$ cat config.mk
export PLATFORM = ihp-sg13g2
export DESIGN_NAME = tea_cbc_ctrl
export DESIGN_NICKNAME = d
export VERILOG_FILES = /design/src/rtl/tea_pkg.sv /design/src/rtl/tea_cbc_chain.sv /design/src/rtl/tea_cbc_ctrl.sv
export SDC_FILE = /design/constraint.sdc
export NUM_CORES = 1
export LEC_CHECK = 0
export ABC_AREA = 1
export BUFFER_PORTS_ARGS = -buffer_cell sg13g2_buf_2
export CORE_ASPECT_RATIO = 0.6
export CORE_MARGIN = 25
export CORE_UTILIZATION = 53
export CTS_BUF_LIST = sg13g2_buf_2
export DETAILED_ROUTE_END_ITERATION = 8
export PLACE_DENSITY = 0.81
export SLEW_MARGIN = 20
export SYNTH_ARGS = -nofsm -noshare
export SYNTH_HDL_FRONTEND = slang
export SYNTH_SLANG_ARGS = --single-unit
$ cat constraint.sdc
create_clock -name clk -period 1.2 [get_ports clk]
set_clock_uncertainty 0.05 [all_clocks]
set_input_delay 0.06 -clock clk [delete_from_list [all_inputs] [get_ports clk]]
set_output_delay 0.06 -clock clk [all_outputs]
set_load 0.01 [all_outputs]
$ cat src/rtl/tea_pkg.sv
// Shared TEA sequencer definitions: datapath widths, controller state encoding
// and the TEA round constant.
package tea_pkg;

  localparam int unsigned TEA_BLOCK_W = 64;
  localparam int unsigned TEA_KEY_W   = 128;
  localparam int unsigned TEA_ST_W    = 2;

  localparam logic [31:0] TEA_DELTA = 32'h9E3779B9;

  localparam logic [TEA_ST_W-1:0] ST_IDLE  = 2'd0;
  localparam logic [TEA_ST_W-1:0] ST_ISSUE = 2'd1;
  localparam logic [TEA_ST_W-1:0] ST_WAIT  = 2'd2;
  localparam logic [TEA_ST_W-1:0] ST_OUT   = 2'd3;

  typedef enum logic [TEA_ST_W-1:0] {
    TEA_IDLE  = ST_IDLE,
    TEA_ISSUE = ST_ISSUE,
    TEA_WAIT  = ST_WAIT,
    TEA_OUT   = ST_OUT
  } tea_ctrl_state_t;

endpackage

$ cat src/rtl/tea_cbc_chain.sv
// CBC chaining for the TEA sequencer. It holds the chain value and the last
// accepted block, and applies the XOR on the way into and out of the core.
module tea_cbc_chain
  import tea_pkg::*;
(
  input  logic                   clk,
  input  logic                   reset,
  input  logic                   iv_load,
  input  logic [TEA_BLOCK_W-1:0] iv_in,
  input  logic                   accept,
  input  logic                   accept_mode,
  input  logic [TEA_BLOCK_W-1:0] s_data,
  input  logic                   update,
  input  logic                   mode,
  input  logic [TEA_BLOCK_W-1:0] core_out,
  output logic [TEA_BLOCK_W-1:0] core_in_c,
  output logic [TEA_BLOCK_W-1:0] result_c
);

  logic [TEA_BLOCK_W-1:0] chain;
  logic [TEA_BLOCK_W-1:0] blk;

  // Decrypt chains on the ciphertext that went in; encrypt chains on what came out.
  always_ff @(posedge clk) begin
    if (reset) begin
      chain <= '0;
      blk   <= '0;
    end else begin
      if (iv_load) begin
        chain <= iv_in;
      end else if (update) begin
        chain <= mode ? blk : core_out;
      end
      if (accept) begin
        blk <= s_data;
      end
    end
  end

  assign core_in_c = accept_mode ? s_data : (s_data ^ chain);
  assign result_c  = mode ? (core_out ^ chain) : core_out;

endmodule

$ cat src/rtl/tea_cbc_ctrl.sv
// Sequencer for one iterative TEA core: key/IV registers, block stream in,
// result stream out. CBC chaining is built when TEA_CBC_EN is defined, ECB otherwise.
module tea_cbc_ctrl
  import tea_pkg::*;
#(
  parameter int unsigned ROUNDS = 32
) (
  input  logic                   clk,
  input  logic                   reset,
  input  logic [TEA_KEY_W-1:0]   key_in,
  input  logic                   key_load,
  input  logic [TEA_BLOCK_W-1:0] iv_in,
  input  logic                   iv_load,
  input  logic                   mode,
  input  logic                   s_valid,
  output logic                   s_ready,
  input  logic [TEA_BLOCK_W-1:0] s_data,
  input  logic                   s_last,
  output logic                   m_valid,
  input  logic                   m_ready,
  output logic [TEA_BLOCK_W-1:0] m_data,
  output logic                   m_last,
  output logic                   busy,
  output logic [TEA_BLOCK_W-1:0] core_in,
  output logic [TEA_KEY_W-1:0]   core_key,
  output logic                   core_mode,
  output logic                   core_write,
  input  logic [TEA_BLOCK_W-1:0] core_out,
  input  logic                   core_ready
);

  logic [TEA_ST_W-1:0]    state;
  logic [TEA_ST_W-1:0]    state_nxt;
  logic [TEA_KEY_W-1:0]   key_reg;
  logic                   key_valid;
  logic                   first_msg;
  logic                   last_lat;
  logic                   accept_c;
  logic                   capture_c;
  logic                   release_c;
  logic                   iv_gate_c;
  logic                   iv_start_c;
  logic                   mode_eff_c;
  logic [TEA_BLOCK_W-1:0] core_in_c;
  logic [TEA_BLOCK_W-1:0] result_c;

  // Mode is only taken from the port on the first block of a message.
  assign mode_eff_c = first_msg ? mode : core_mode;
  assign iv_start_c = iv_gate_c & (state == ST_IDLE);

`ifdef TEA_CBC_EN
  assign iv_gate_c = iv_load;

  tea_cbc_chain u_chain (
    .clk         (clk),
    .reset       (reset),
    .iv_load     (iv_start_c),
    .iv_in       (iv_in),
    .accept      (accept_c),
    .accept_mode (mode_eff_c),
    .s_data      (s_data),
    .update      (capture_c),
    .mode        (core_mode),
    .core_out    (core_out),
    .core_in_c   (core_in_c),
    .result_c    (result_c)
  );
`else
  logic unused_iv;

  assign iv_gate_c = 1'b0;
  assign core_in_c = s_data;
  assign result_c  = core_out;
  assign unused_iv = ^{iv_in, iv_load};
`endif

  always_ff @(posedge clk) begin
    if (reset) begin
      state <= ST_IDLE;
    end else begin
      state <= state_nxt;
    end
  end

  // core_ready is only looked at in WAIT, which masks stale or unknown flags.
  always_comb begin
    state_nxt = state;
    s_ready   = 1'b0;
    accept_c  = 1'b0;
    capture_c = 1'b0;
    release_c = 1'b0;
    case (state)
      ST_IDLE: begin
        s_ready = key_valid & ~key_load & ~iv_gate_c;
        if (s_valid && key_valid && !key_load && !iv_gate_c) begin
          accept_c  = 1'b1;
          state_nxt = ST_ISSUE;
        end
      end
      ST_ISSUE: state_nxt = ST_WAIT;
      ST_WAIT: begin
        if (core_ready) begin
          capture_c = 1'b1;
          state_nxt = ST_OUT;
        end
      end
      ST_OUT: begin
        if (m_ready) begin
          release_c = 1'b1;
          state_nxt = ST_IDLE;
        end
      end
      default: state_nxt = ST_IDLE;
    endcase
  end

  always_ff @(posedge clk) begin
    if (reset) begin
      key_reg    <= '0;
      key_valid  <= 1'b0;
      first_msg  <= 1'b1;
      last_lat   <= 1'b0;
      core_in    <= '0;
      core_key   <= '0;
      core_mode  <= 1'b0;
      core_write <= 1'b0;
      m_valid    <= 1'b0;
      m_data     <= '0;
      m_last     <= 1'b0;
      busy       <= 1'b0;
    end else begin
      core_write <= accept_c;
      busy       <= (state_nxt != ST_IDLE);
      if (key_load && state == ST_IDLE) begin
        key_reg   <= key_in;
        key_valid <= 1'b1;
      end
      if (iv_start_c) begin
        first_msg <= 1'b1;
      end
      if (accept_c) begin
        core_in   <= core_in_c;
        core_key  <= key_reg;
        core_mode <= mode_eff_c;
        last_lat  <= s_last;
        first_msg <= 1'b0;
      end
      if (capture_c) begin
        m_data  <= result_c;
        m_last  <= last_lat;
        m_valid <= 1'b1;
      end
      if (release_c) begin
        m_valid <= 1'b0;
        if (m_last) begin
          first_msg <= 1'b1;
        end
      end
    end
  end

`ifndef SYNTHESIS
  logic [7:0] wait_cycles;

  always_ff @(posedge clk) begin
    if (reset || state != ST_WAIT) begin
      wait_cycles <= '0;
    end else begin
      wait_cycles <= wait_cycles + 8'd1;
    end
  end

  a_core_latency: assert property (@(posedge clk) disable iff (reset)
    (state == ST_WAIT) |-> (32'(wait_cycles) <= ROUNDS + 32'd1));
`endif

endmodule

* Yosys cells after proc, flatten, opt, wreduce, memory -nomap -nowiden
Cells that the tools add are included.
Operators by class: bitwise logic cells 2, reduce and logical (&&, ||, !) cells 8, divide/modulo/power cells 0, shift-type cells 0, add/sub/neg operators 0, muxes and demuxes 14, multiply operators 0, equality and inequality tests 3, magnitude comparators 0
Operators by type and width (number):
- $mux 1 | 10
- $pmux 2 s4 | 1
- $mux 2 | 3
- $eq 2x2->1 const B | 2
- $logic_and 1x1->1 | 3
- $eq 2x1->1 const B | 1
- $logic_not 2->1 | 1
- $reduce_and 2->1 | 1
- $reduce_bool 2->1 | 1
- $reduce_or 2->1 | 1
- $and 1x1->1 | 1
- $logic_not 1->1 | 1
- $not 1->1 | 1
Word-level totals: word-level logic and storage cells 40, bits in registers 394, RAM bits 0, latch bits 0, bits of input ports 329, output and inout port bits 262, memory bits (read-only) 0, memories kept 0

* Longest topological paths before layout
Gate-level depths: netlist of the first run.
depth in word-level cells 7, gate-level depth with buffers 9, depth with buffers taken out 6

* Worst setup path before layout of the first run
No wires, ideal clock.
kind reg-to-reg, start point register state[1], end point register core_key[32], stages on the path, launching flop included 9, clock period less this slack 0.975 ns, required time 1.022 ns, slack 0.225 ns, library setup time 0.128 ns, data arrival time 0.797 ns, cell sequence dfrbpq_1 > nor2_2 > nand3_1 > buf_4 > inv_8 > buf_16 > buf_16 > nor2_2 > nor3_2
Between the ends: longest elaborated chain between the ends 2
Ends and longest elaborated chain:
- start, declared | RTL line tea_cbc_ctrl.sv:32 | logic [TEA_ST_W-1:0] state;
- start signal, assigned | RTL line tea_cbc_ctrl.sv:81 | state <= state_nxt;
- $logic_not 2->1 | RTL line tea_cbc_ctrl.sv:92 | case (state)
- $mux 1 | RTL line tea_cbc_ctrl.sv:92
- end signal, assigned | RTL line tea_cbc_ctrl.sv:143 | core_key <= key_reg;
- end, declared | RTL line tea_cbc_ctrl.sv:25 | output logic [TEA_KEY_W-1:0] core_key,
Every way passes these cells. A chain may end at the register's enable or synchronous reset.

* Worst setup path after layout of the first run
start point register key_valid, end point register core_in[63]
Between the ends: longest elaborated chain between the ends 4
Ends and longest elaborated chain:
- start, declared | RTL line tea_cbc_ctrl.sv:35 | logic key_valid;
- start signal, assigned | RTL line tea_cbc_ctrl.sv:120 | key_valid <= 1'b0;
- start signal, assigned | RTL line tea_cbc_ctrl.sv:136 | key_valid <= 1'b1;
- $logic_and 1x1->1 (2 in series) | RTL line tea_cbc_ctrl.sv:95 | if (s_valid && key_valid && !key_load && !iv_gate_c) begin
- $mux 1 | RTL line tea_cbc_ctrl.sv:95
- $mux 1 | RTL line tea_cbc_ctrl.sv:92
- end signal, assigned | RTL line tea_cbc_ctrl.sv:142 | core_in <= core_in_c;
- end, declared | RTL line tea_cbc_ctrl.sv:24 | output logic [TEA_BLOCK_W-1:0] core_in,
Every way passes these cells.

==> impl_metrics.json, run 1 <==
{
  "pin_count": 591,
  "outcome": "finished with violations",
  "critPathCaptureType": "register",
  "cts_root_buf": "buf_2",
  "wl_um": 123000,
  "period_minus_slack_ns": 1.30,
  "clkTransAtPathRegs_ns": 0.08,
  "gp_congestion": 0.604,
  "cp.required_ns": 1.56,
  "slew_headroom_pct": 88.6,
  "critPathLaunchType": "register",
  "drv_slew": 0,
  "row_count": 50,
  "syn_to_final_growth_pct": 57.0,
  "max_cap_viol_count": 0,
  "dpl_worst_slack_ns": -0.164,
  "cts_sinks": 394,
  "die_h_um": 241,
  "wl_metal2_um": 64300,
  "stdcell_count": 3382,
  "rsz0062_at_grt": "true",
  "vias_per_cell": 6.10,
  "grt_util_all_layers_pct": 14.2,
  "n_tap_cell": 0,
  "tightest_slew_ns": 0.286,
  "p_total_w": 0.0285,
  "min_path_type": "input pin to register",
  "hold_viol": 0,
  "grt_pass1_wl_um": 144000,
  "fp.coreArea_sq_um": 60100,
  "drtPass1Iterations": 5,
  "crit_arrival_ns": 1.66,
  "yosysTopAreaCellShare_pct": 59.7,
  "max-vdd-ir-drop_uv": 11000,
  "drt-initial-drc-count": 2695,
  "drv_fanout": 1,
  "cts_max_level": 4,
  "ys_seq_area_share_pct": 59.7,
  "avgSynthCellArea_sq_um": 18.9,
  "violations": "max-fanout violations, negative setup slack",
  "syn_inst": 1714,
  "ant_nets": 0,
  "dp.cells": 2748,
  "gr-total-overflow": 0,
  "drc_errors": 0,
  "synthesis.area_sq_um": 32300,
  "cts_buffer_depth": 3,
  "nNetsFinal": 3668,
  "hpwlAfterDp_um": 65700,
  "n_antenna_cell": 0,
  "vias": 20624,
  "yosysTopAreaCell": "dfrbpq_1",
  "fmax_mhz": 769,
  "drive_gt1_share_pct": 33.6,
  "cts_tree": "done",
  "place_area_sq_um": 40100,
  "die_x_um": 369,
  "dr_wl_metal3_um": 41300,
  "grt_pass1_vias": 17955,
  "yosys_warnings": 1,
  "worstPathMaxFanout": 7,
  "synth.area.top_cells": "dfrbpq_1 60%, nor3_2 8.1%, nor2_1 6.5%, a21oi_1 5.5%, o21ai_1 5.4%",
  "power.density_nw_per_um2": 561,
  "grt_max_degree": 17,
  "ys.flop_type": "dfrbpq_1",
  "final_area_sq_um": 50800,
  "die_area_sq_um": 89000,
  "leakage_nw": 1150,
  "synth_seq_cells": 394,
  "setup_viol": 13,
  "io_buffers": 525,
  "wl_metal4_um": 16800,
  "antenna_found_initial": 0,
  "final.setup.worst_slack_ns": -0.101,
  "path_class": "register to register",
  "wl_per_cell_um": 36.2,
  "clk_latency_ns": 0.58,
  "cts_buffers": 102,
  "post-route-period-util_pct": 108,
  "start_util_pct": 53.8,
  "yosysUniqueCellTypes": 24
}
==> kinds of logic after synthesis <==
family | count (synthesis) | share of synthesized area, %
AO/OA/AOI/OAI | 389 | 10.9
AND/OR/NAND/NOR | 601 | 19.4
buffers and inverters | 329 | 9.97
other | 1 | 0.0224
flip-flops | 394 | 59.7
==> placed cells by master, fill, tap and decap left out <==
cell           count
dfrbpq_1         391
inv_8              1
buf_8             51
inv_2              4
dlygate4sd3_1    469
nand2b_1           2
nor3_2           168
nor3_1            25
buf_4             33
nor2b_1            1
buf_1            111
o21ai_1          193
dfrbpq_2           3
a21oi_1          182
nand2_2            1
nand2_1            4
tiehi            394
a21oi_2           14
inv_1            228
buf_16            17
and2_2             1
nand3_1            5
or2_1              1
nand4_1            1
nor2_2           155
nand3b_1           1
buf_2            690
nor2_1           236
==> power breakdown <==
part	switching (W)	internal, W
logic	0.00194	0.00201
clock network	0.00376	0.00194
registers	0.000343	0.0185
total	0.00604	0.0224
==> final timing paths <==
path / cells past startpoint / slack (ns) / endpoint / startpoint
worst max-delay path: 10 / -0.10 / core_in[63] / key_valid
worst min-delay path: 4 / 0.05 / m_data[48] / core_out[48]
worst max register to register: 10 / -0.10 / core_in[63] / key_valid
worst min register to register: 2 / 0.25 / m_data[37] / m_data[37]
==> timing repair <==
action	CTS	global route
setup endpoints to repair	75	264
resized for setup	17	259
pin swaps	0	37
hold buffers	319	150
setup buffers	2	19
endpoints found under the hold margin	297	150
==> Yosys cell counts (2+ instances only) <==
cell type  instances
buf_4             21
nor3_1            33
buf_16            12
nor2_1           289
o21ai_1          193
buf_2             36
inv_1            197
nand3_1            5
nand2b_1           2
buf_1             30
buf_8             31
nand2_1            5
dfrbpq_1         394
nor3_2           160
nor2_2           102
a21oi_1          196
==> per-layer routing <==
| layer | track usage [%] | up-vias | part of all wire, % |
|---|---|---|---|
| Metal5 | 0 | - | 0.18 |
| Metal3 | 18.4 | 1784 | 34 |
| Metal2 | 38.6 | 10067 | 52 |
| Metal1 | - | 8737 | - |
| Metal4 | 2.27 | 36 | 14 |
==> final cells by class <==
| type | instances | area [sq um] |
|---|---|---|
| fillers | 1718 | 9380 |
| repair buffers | 1258 | 16200 |
| inverters | 199 | 1100 |
| multi-input cells | 990 | 10100 |
| flip-flops and latches | 394 | 19300 |
| tie cells | 394 | 2860 |
| clock buffers | 113 | 1030 |
| clock inverters | 34 | 189 |
==> per-stage QoR <==
stage	util (%)	setup TNS, ns	hold slack [ns]
finish	84.4	-0.306	0.0531
global route	84.4	-6.73	-0.0234
CTS	77.5	-0.594	0.0000840
detailed placement	66.7	-3.00	0.216
global placement	66.7	0	0.210
floorplan	-	0	0.133
==> worst max-delay path, cell delays in order (launching register included) <==
cell      delay [ns]
dfrbpq_1        0.19
inv_2           0.04
nor2_2          0.08
nand3_1         0.10
buf_2           0.12
inv_8           0.06
buf_8           0.09
buf_16          0.07
buf_2           0.10
nor2_1          0.05
nor3_1          0.20
No activity file was read; power rests on OpenSTA's default activity.
==> run 2: changes to the inputs <==
--- a/config.mk
+++ b/config.mk
@@ -13,6 +13,7 @@
 export CTS_BUF_LIST = sg13g2_buf_2
 export DETAILED_ROUTE_END_ITERATION = 8
 export PLACE_DENSITY = 0.81
+export SKIP_CTS_REPAIR_TIMING = 1
 export SLEW_MARGIN = 20
 export SYNTH_ARGS = -nofsm -noshare
 export SYNTH_HDL_FRONTEND = slang
==> impl_metrics.json, run 2 (synthesized netlist as in run 1, its figures left out) <==
{
  "outcome": "finished with violations",
  "violations": "negative hold slack, max-fanout violations, negative setup slack",
  "worstPathMaxFanout": 6,
  "dpl_worst_slack_ns": -0.164,
  "tightest_slew_ns": 0.303,
  "r2r_cells": 9,
  "switching_share_pct": 20.9,
  "period_minus_slack_ns": 1.28,
  "cts_max_level": 4,
  "vias": 20523,
  "min_path_type": "input pin to register",
  "fp.coreArea_sq_um": 60100,
  "drv_slew": 0,
  "cts_sinks": 394,
  "ant_nets": 0,
  "p_switching_w": 0.00596,
  "clk_latency_ns": 0.58,
  "crit_arrival_ns": 1.68,
  "gr-total-overflow": 0,
  "cts_tree": "done",
  "fmax_mhz": 783,
  "max-vdd-ir-drop_uv": 8650,
  "drv_fanout": 1,
  "drive_gt1_share_pct": 32.8,
  "crit_end": "key_reg[82]",
  "row_count": 50,
  "cts_buffer_depth": 3,
  "grt_max_degree": 17,
  "seq_power_share_pct": 66.3,
  "drtPass1Iterations": 5,
  "dp.cells": 2748,
  "grt_pass1_vias": 15660,
  "internal_power_w": 0.0225,
  "vias_per_cell": 5.98,
  "cpMostUsedCell": "buf_16",
  "stdcell_count": 3430,
  "hold_viol": 18,
  "drt-initial-drc-count": 2287,
  "wl_um": 120000,
  "leakage_nw": 1120,
  "io_buffers": 525,
  "antenna_found_initial": 0,
  "wl_per_cell_um": 34.9,
  "gp_congestion": 0.604,
  "p_total_w": 0.0285,
  "syn_to_final_growth_pct": 59.3,
  "grt_util_all_layers_pct": 11.2,
  "final_area_sq_um": 51500,
  "ff2ff_setup_slack_ns": -0.08,
  "power.density_nw_per_um2": 553,
  "critPathLaunch": "state[1]",
  "critPathCaptureType": "register",
  "final.setup.worst_slack_ns": -0.0768,
  "max_stage_delay_ns": 0.21,
  "pin_count": 591,
  "place_area_sq_um": 40100,
  "most-common-layout-cells": "685 x buf_2, 509 x dlygate4sd3_1, 394 x tiehi",
  "combPwrFrac_pct": 13.9,
  "regToRegEndpoint": "key_reg[82]",
  "hpwlAfterDp_um": 65700,
  "slew_headroom_pct": 87.9,
  "cts_root_buf": "buf_2",
  "power_frac_clock_pct": 19.8,
  "cp_slowest_cell": "dfrbpq_2",
  "start_util_pct": 53.8,
  "max_cap_viol_count": 0,
  "die_x_um": 369,
  "crit-reg2reg-launch": "state[1]",
  "setup_viol": 24,
  "post-route-period-util_pct": 106,
  "drc_errors": 0,
  "n_antenna_cell": 0,
  "hold_ws_ns": -0.264,
  "die_h_um": 241,
  "die_area_sq_um": 89000,
  "critPathLaunchType": "register",
  "path_class": "register to register",
  "clkTransAtPathRegs_ns": 0.08,
  "cp.required_ns": 1.60,
  "nNetsFinal": 3716,
  "layout_commonest_cell": "buf_2",
  "cts_buffers": 102,
  "cp_cell_sequence": "nor2_2, buf_1, nand2_2, buf_8, buf_16, buf_16, buf_2, o21ai_1, a21oi_1",
  "n_tap_cell": 0,
  "rsz0062_at_grt": "true",
  "grt_pass1_wl_um": 115000
}
[run 2: cell count changes in the layout (fill, tap and decap cells not counted), sizes merged]
cell / previous run / this run
buf: 902 / 910
dlygate4sd3: 469 / 509
[run 2: worst max-delay path, delay by kind of cell, from the launching register on]
kind	cells	cell delay, ns
DFF	1	0.21
AOI/OAI and AO/OA	2	0.29
and+or+nand+nor	2	0.16
buffers and inverters	5	0.46
[run 2: routing by layer]
metal | wire length [um] | global-route usage (%) | vias to the layer above
Metal2 | 63700 | 29.0 | 10028
Metal3 | 41100 | 16.9 | 1644
Metal4 | 14800 | 0.373 | 10
Metal5 | 97 | 0 | -
Metal1 | - | - | 8841
[run 2: metrics by stage]
step	util, %	setup TNS [ns]
2_1_floorplan	-	0
3_3_place_gp	66.7	0
3_5_place_dp	66.7	-3.00
4_1_cts	68.7	-4.22
5_1_grt	85.6	-7.53
6_report	85.6	-0.526
[run 2: cell type report]
| class | count | area, sq um |
|---|---|---|
| Inverter | 199 | 1100 |
| Fill cell | 1653 | 8650 |
| Multi-Input combinational cell | 990 | 10100 |
| Timing Repair Buffer | 1306 | 16900 |
| Tie cell | 394 | 2860 |
| Clock inverter | 34 | 189 |
| Sequential cell | 394 | 19300 |
| Clock buffer | 113 | 1030 |
[run 2: worst min-delay path by stage]
stage / startpoint / endpoint / slack [ns] / cells after the start
after global placement: s_data[63] / core_in[63] / 0.21 / 3
final: key_load / core_mode / -0.26 / 6
after global routing: key_load / core_mode / -0.35 / 6
after detailed placement: core_out[41] / m_data[41] / 0.22 / 3
after floorplan: s_last / last_lat / 0.13 / 2
after CTS: key_in[117] / key_reg[117] / -0.40 / 3
[run 2: power groups by stage]
stage	logic, W	clock network [W]	registers, W
after global placement	0.00218	0	0.0191
after global routing	0.00418	0.00606	0.0189
final	0.00395	0.00565	0.0189
after CTS	0.00226	0.00516	0.0188
after detailed placement	0.00225	0	0.0191
after floorplan	0.00127	0	0.0191
==> run 3: changes to the inputs <==
--- a/config.mk
+++ b/config.mk
@@ -5,14 +5,13 @@
 export SDC_FILE = /design/constraint.sdc
 export NUM_CORES = 1
 export LEC_CHECK = 0
-export ABC_AREA = 1
 export BUFFER_PORTS_ARGS = -buffer_cell sg13g2_buf_2
 export CORE_ASPECT_RATIO = 0.6
 export CORE_MARGIN = 25
-export CORE_UTILIZATION = 53
+export CORE_UTILIZATION = 47
 export CTS_BUF_LIST = sg13g2_buf_2
 export DETAILED_ROUTE_END_ITERATION = 8
-export PLACE_DENSITY = 0.81
+export PLACE_DENSITY = 0.72
 export SKIP_CTS_REPAIR_TIMING = 1
 export SLEW_MARGIN = 20
 export SYNTH_ARGS = -nofsm -noshare
==> impl_metrics.json, run 3 <==
{
  "drive_gt1_share_pct": 23.7,
  "start_util_pct": 47.9,
  "wl_per_cell_um": 30.0,
  "cp.required_ns": 1.56,
  "synth_seq_cells": 394,
  "slew_headroom_pct": 89.7,
  "grt_pass1_vias": 15992,
  "n_tap_cell": 0,
  "max-vdd-ir-drop_uv": 8450,
  "io_buffers": 525,
  "cp_cell_sequence": "or2_1, buf_2, buf_8, buf_1, buf_2, buf_1, o21ai_1, a21oi_1",
  "yosysUniqueCellTypes": 25,
  "stdcell_count": 3322,
  "violations": "max-fanout violations, negative setup slack",
  "period_minus_slack_ns": 1.45,
  "yosysTopAreaCellShare_pct": 57.2,
  "ant_nets": 0,
  "die_x_um": 396,
  "crit_arrival_ns": 1.81,
  "synthesis.area_sq_um": 33700,
  "setup_viol": 118,
  "hold_viol": 0,
  "tightest_slew_ns": 0.258,
  "gp_congestion": 0.540,
  "worstPathMaxFanout": 7,
  "ff2ff_setup_slack_ns": -0.25,
  "vias_per_cell": 5.42,
  "final_area_sq_um": 51800,
  "most-common-layout-cells": "692 x buf_2, 423 x dlygate4sd3_1, 394 x dfrbpq_1, 394 x tiehi, 389 x nor2b_1",
  "rsz0062_at_grt": "true",
  "syn_to_final_growth_pct": 53.5,
  "wl_um": 99700,
  "final.setup.worst_slack_ns": -0.250,
  "cts_sinks": 394,
  "nNetsFinal": 3606,
  "grt_max_degree": 17,
  "pin_count": 591,
  "cts_max_level": 4,
  "path_class": "register to register",
  "die_area_sq_um": 102000,
  "grt_util_all_layers_pct": 10.3,
  "row_count": 54,
  "clkTransAtPathRegs_ns": 0.07,
  "critPathLaunchType": "register",
  "drtPass1Iterations": 5,
  "fp.coreArea_sq_um": 70400,
  "cts_buffer_depth": 3,
  "max_cap_viol_count": 0,
  "hpwlAfterDp_um": 70100,
  "synth_top_cells_by_count": "394 x dfrbpq_1, 389 x nor2b_1, 259 x mux2_1, 131 x a21oi_1",
  "cts_buffers": 104,
  "post-route-period-util_pct": 121,
  "avgSynthCellArea_sq_um": 20.2,
  "ys.flop_type": "dfrbpq_1",
  "drc_errors": 0,
  "critPathCaptureType": "register",
  "grt_pass1_wl_um": 121000,
  "die_h_um": 257,
  "gr-total-overflow": 0,
  "yosys_warnings": 1,
  "drv_fanout": 1,
  "yosys.cell_count.top_type": "dfrbpq_1",
  "hold_ws_ns": 0.0778,
  "cts_tree": "done",
  "cts_root_buf": "buf_2",
  "outcome": "finished with violations",
  "layout_commonest_cell": "buf_2",
  "dp.cells": 2713,
  "cp_slowest_cell": "buf_1",
  "antenna_found_initial": 2,
  "synth.area.top_cells": "dfrbpq_1 57%, mux2_1 14%, nor2b_1 10%, a21oi_1 3.5%, nand3_1 3.5%",
  "vias": 18013,
  "place_area_sq_um": 42300,
  "ys_seq_area_share_pct": 57.2,
  "drv_slew": 0,
  "min_path_type": "input pin to register",
  "clk_latency_ns": 0.55,
  "power.density_nw_per_um2": 518,
  "yosysTopAreaCell": "dfrbpq_1",
  "leakage_nw": 1650,
  "fillers": 2846,
  "fmax_mhz": 690,
  "drt-initial-drc-count": 1382,
  "syn_inst": 1671,
  "max_stage_delay_ns": 0.21,
  "final_core_utilization_pct": 73.5
}
[run 3: cell count changes in the layout (fill, tap and decap cells not counted), moves of 23 or more]
cell,change
a21oi_1,-63
and2_1,+65
buf_1,+47
dlygate4sd3_1,-86
inv_1,-191
mux2_1,+259
nand3_1,+124
nor2_1,-228
nor2_2,-159
nor2b_1,+388
nor3_1,-23
nor3_2,-167
o21ai_1,-64
[run 3: path summary, 6_finish.rpt]
| kind | start | end | cells past startpoint |
|---|---|---|---|
| max | state[0] | key_reg[72] | 8 |
| min | key_in[76] | key_reg[76] | 4 |
| max reg2reg | state[0] | key_reg[72] | 8 |
| min reg2reg | key_reg[85] | key_reg[85] | 2 |
[run 3: metal layers]
metal | vias to the layer above | routed length [um] | GRT usage, % | share of wire [%]
Metal4 | 6 | 5440 | 0.204 | 5.5
Metal2 | 8500 | 58200 | 27.2 | 58
Metal3 | 679 | 36000 | 15.2 | 36
Metal1 | 8828 | - | - | -
Metal5 | - | 34 | 0 | 0.034
[run 3: report_power, final]
| group | internal [W] | total (W) | switching (W) |
|---|---|---|---|
| registers | 0.0181 | 0.0183 | 0.000146 |
| clock network | 0.00194 | 0.00531 | 0.00337 |
| logic | 0.00193 | 0.00324 | 0.00131 |
[run 3: through the flow]
stage	setup slack, ns	total power [W]	setup TNS (ns)
6_report	-0.250	0.0268	-8.45
5_1_grt	-0.325	0.0276	-16.17
4_1_cts	-0.324	0.0256	-3.65
3_5_place_dp	-0.0429	0.0207	-0.466
3_3_place_gp	-0.0111	0.0206	-0.0139
2_1_floorplan	0.105	0.0198	0
[run 3: critical path, delay by kind of cell (launching register included)]
family          cells  cell delay (ns)
simple gates        1             0.08
compound gates      2             0.22
flops               1             0.20
buf+inv             5             0.75
[run 3: logic make-up after synthesis]
group | share of synthesized area [%]
AO/OA/AOI/OAI | 7.03
AND/OR/NAND/NOR | 16.1
other | 0.0215
multiplexers | 13.9
buffers and inverters | 5.65
flip-flops | 57.2
[run 3: final cells by class]
| cell class | count | area (sq um) | share of cell area [%] |
|---|---|---|---|
| sequential | 394 | 19300 | 37.3 |
| antenna | 1 | 5.44 | 0.0105 |
| clock inverter | 37 | 212 | 0.410 |
| inverter | 4 | 21.8 | 0.0421 |
| tie | 394 | 2860 | 5.52 |
| multi-input combinational | 1118 | 12500 | 24.2 |
| timing repair buffer | 1261 | 15800 | 30.6 |
| clock buffer | 113 | 1030 | 1.98 |
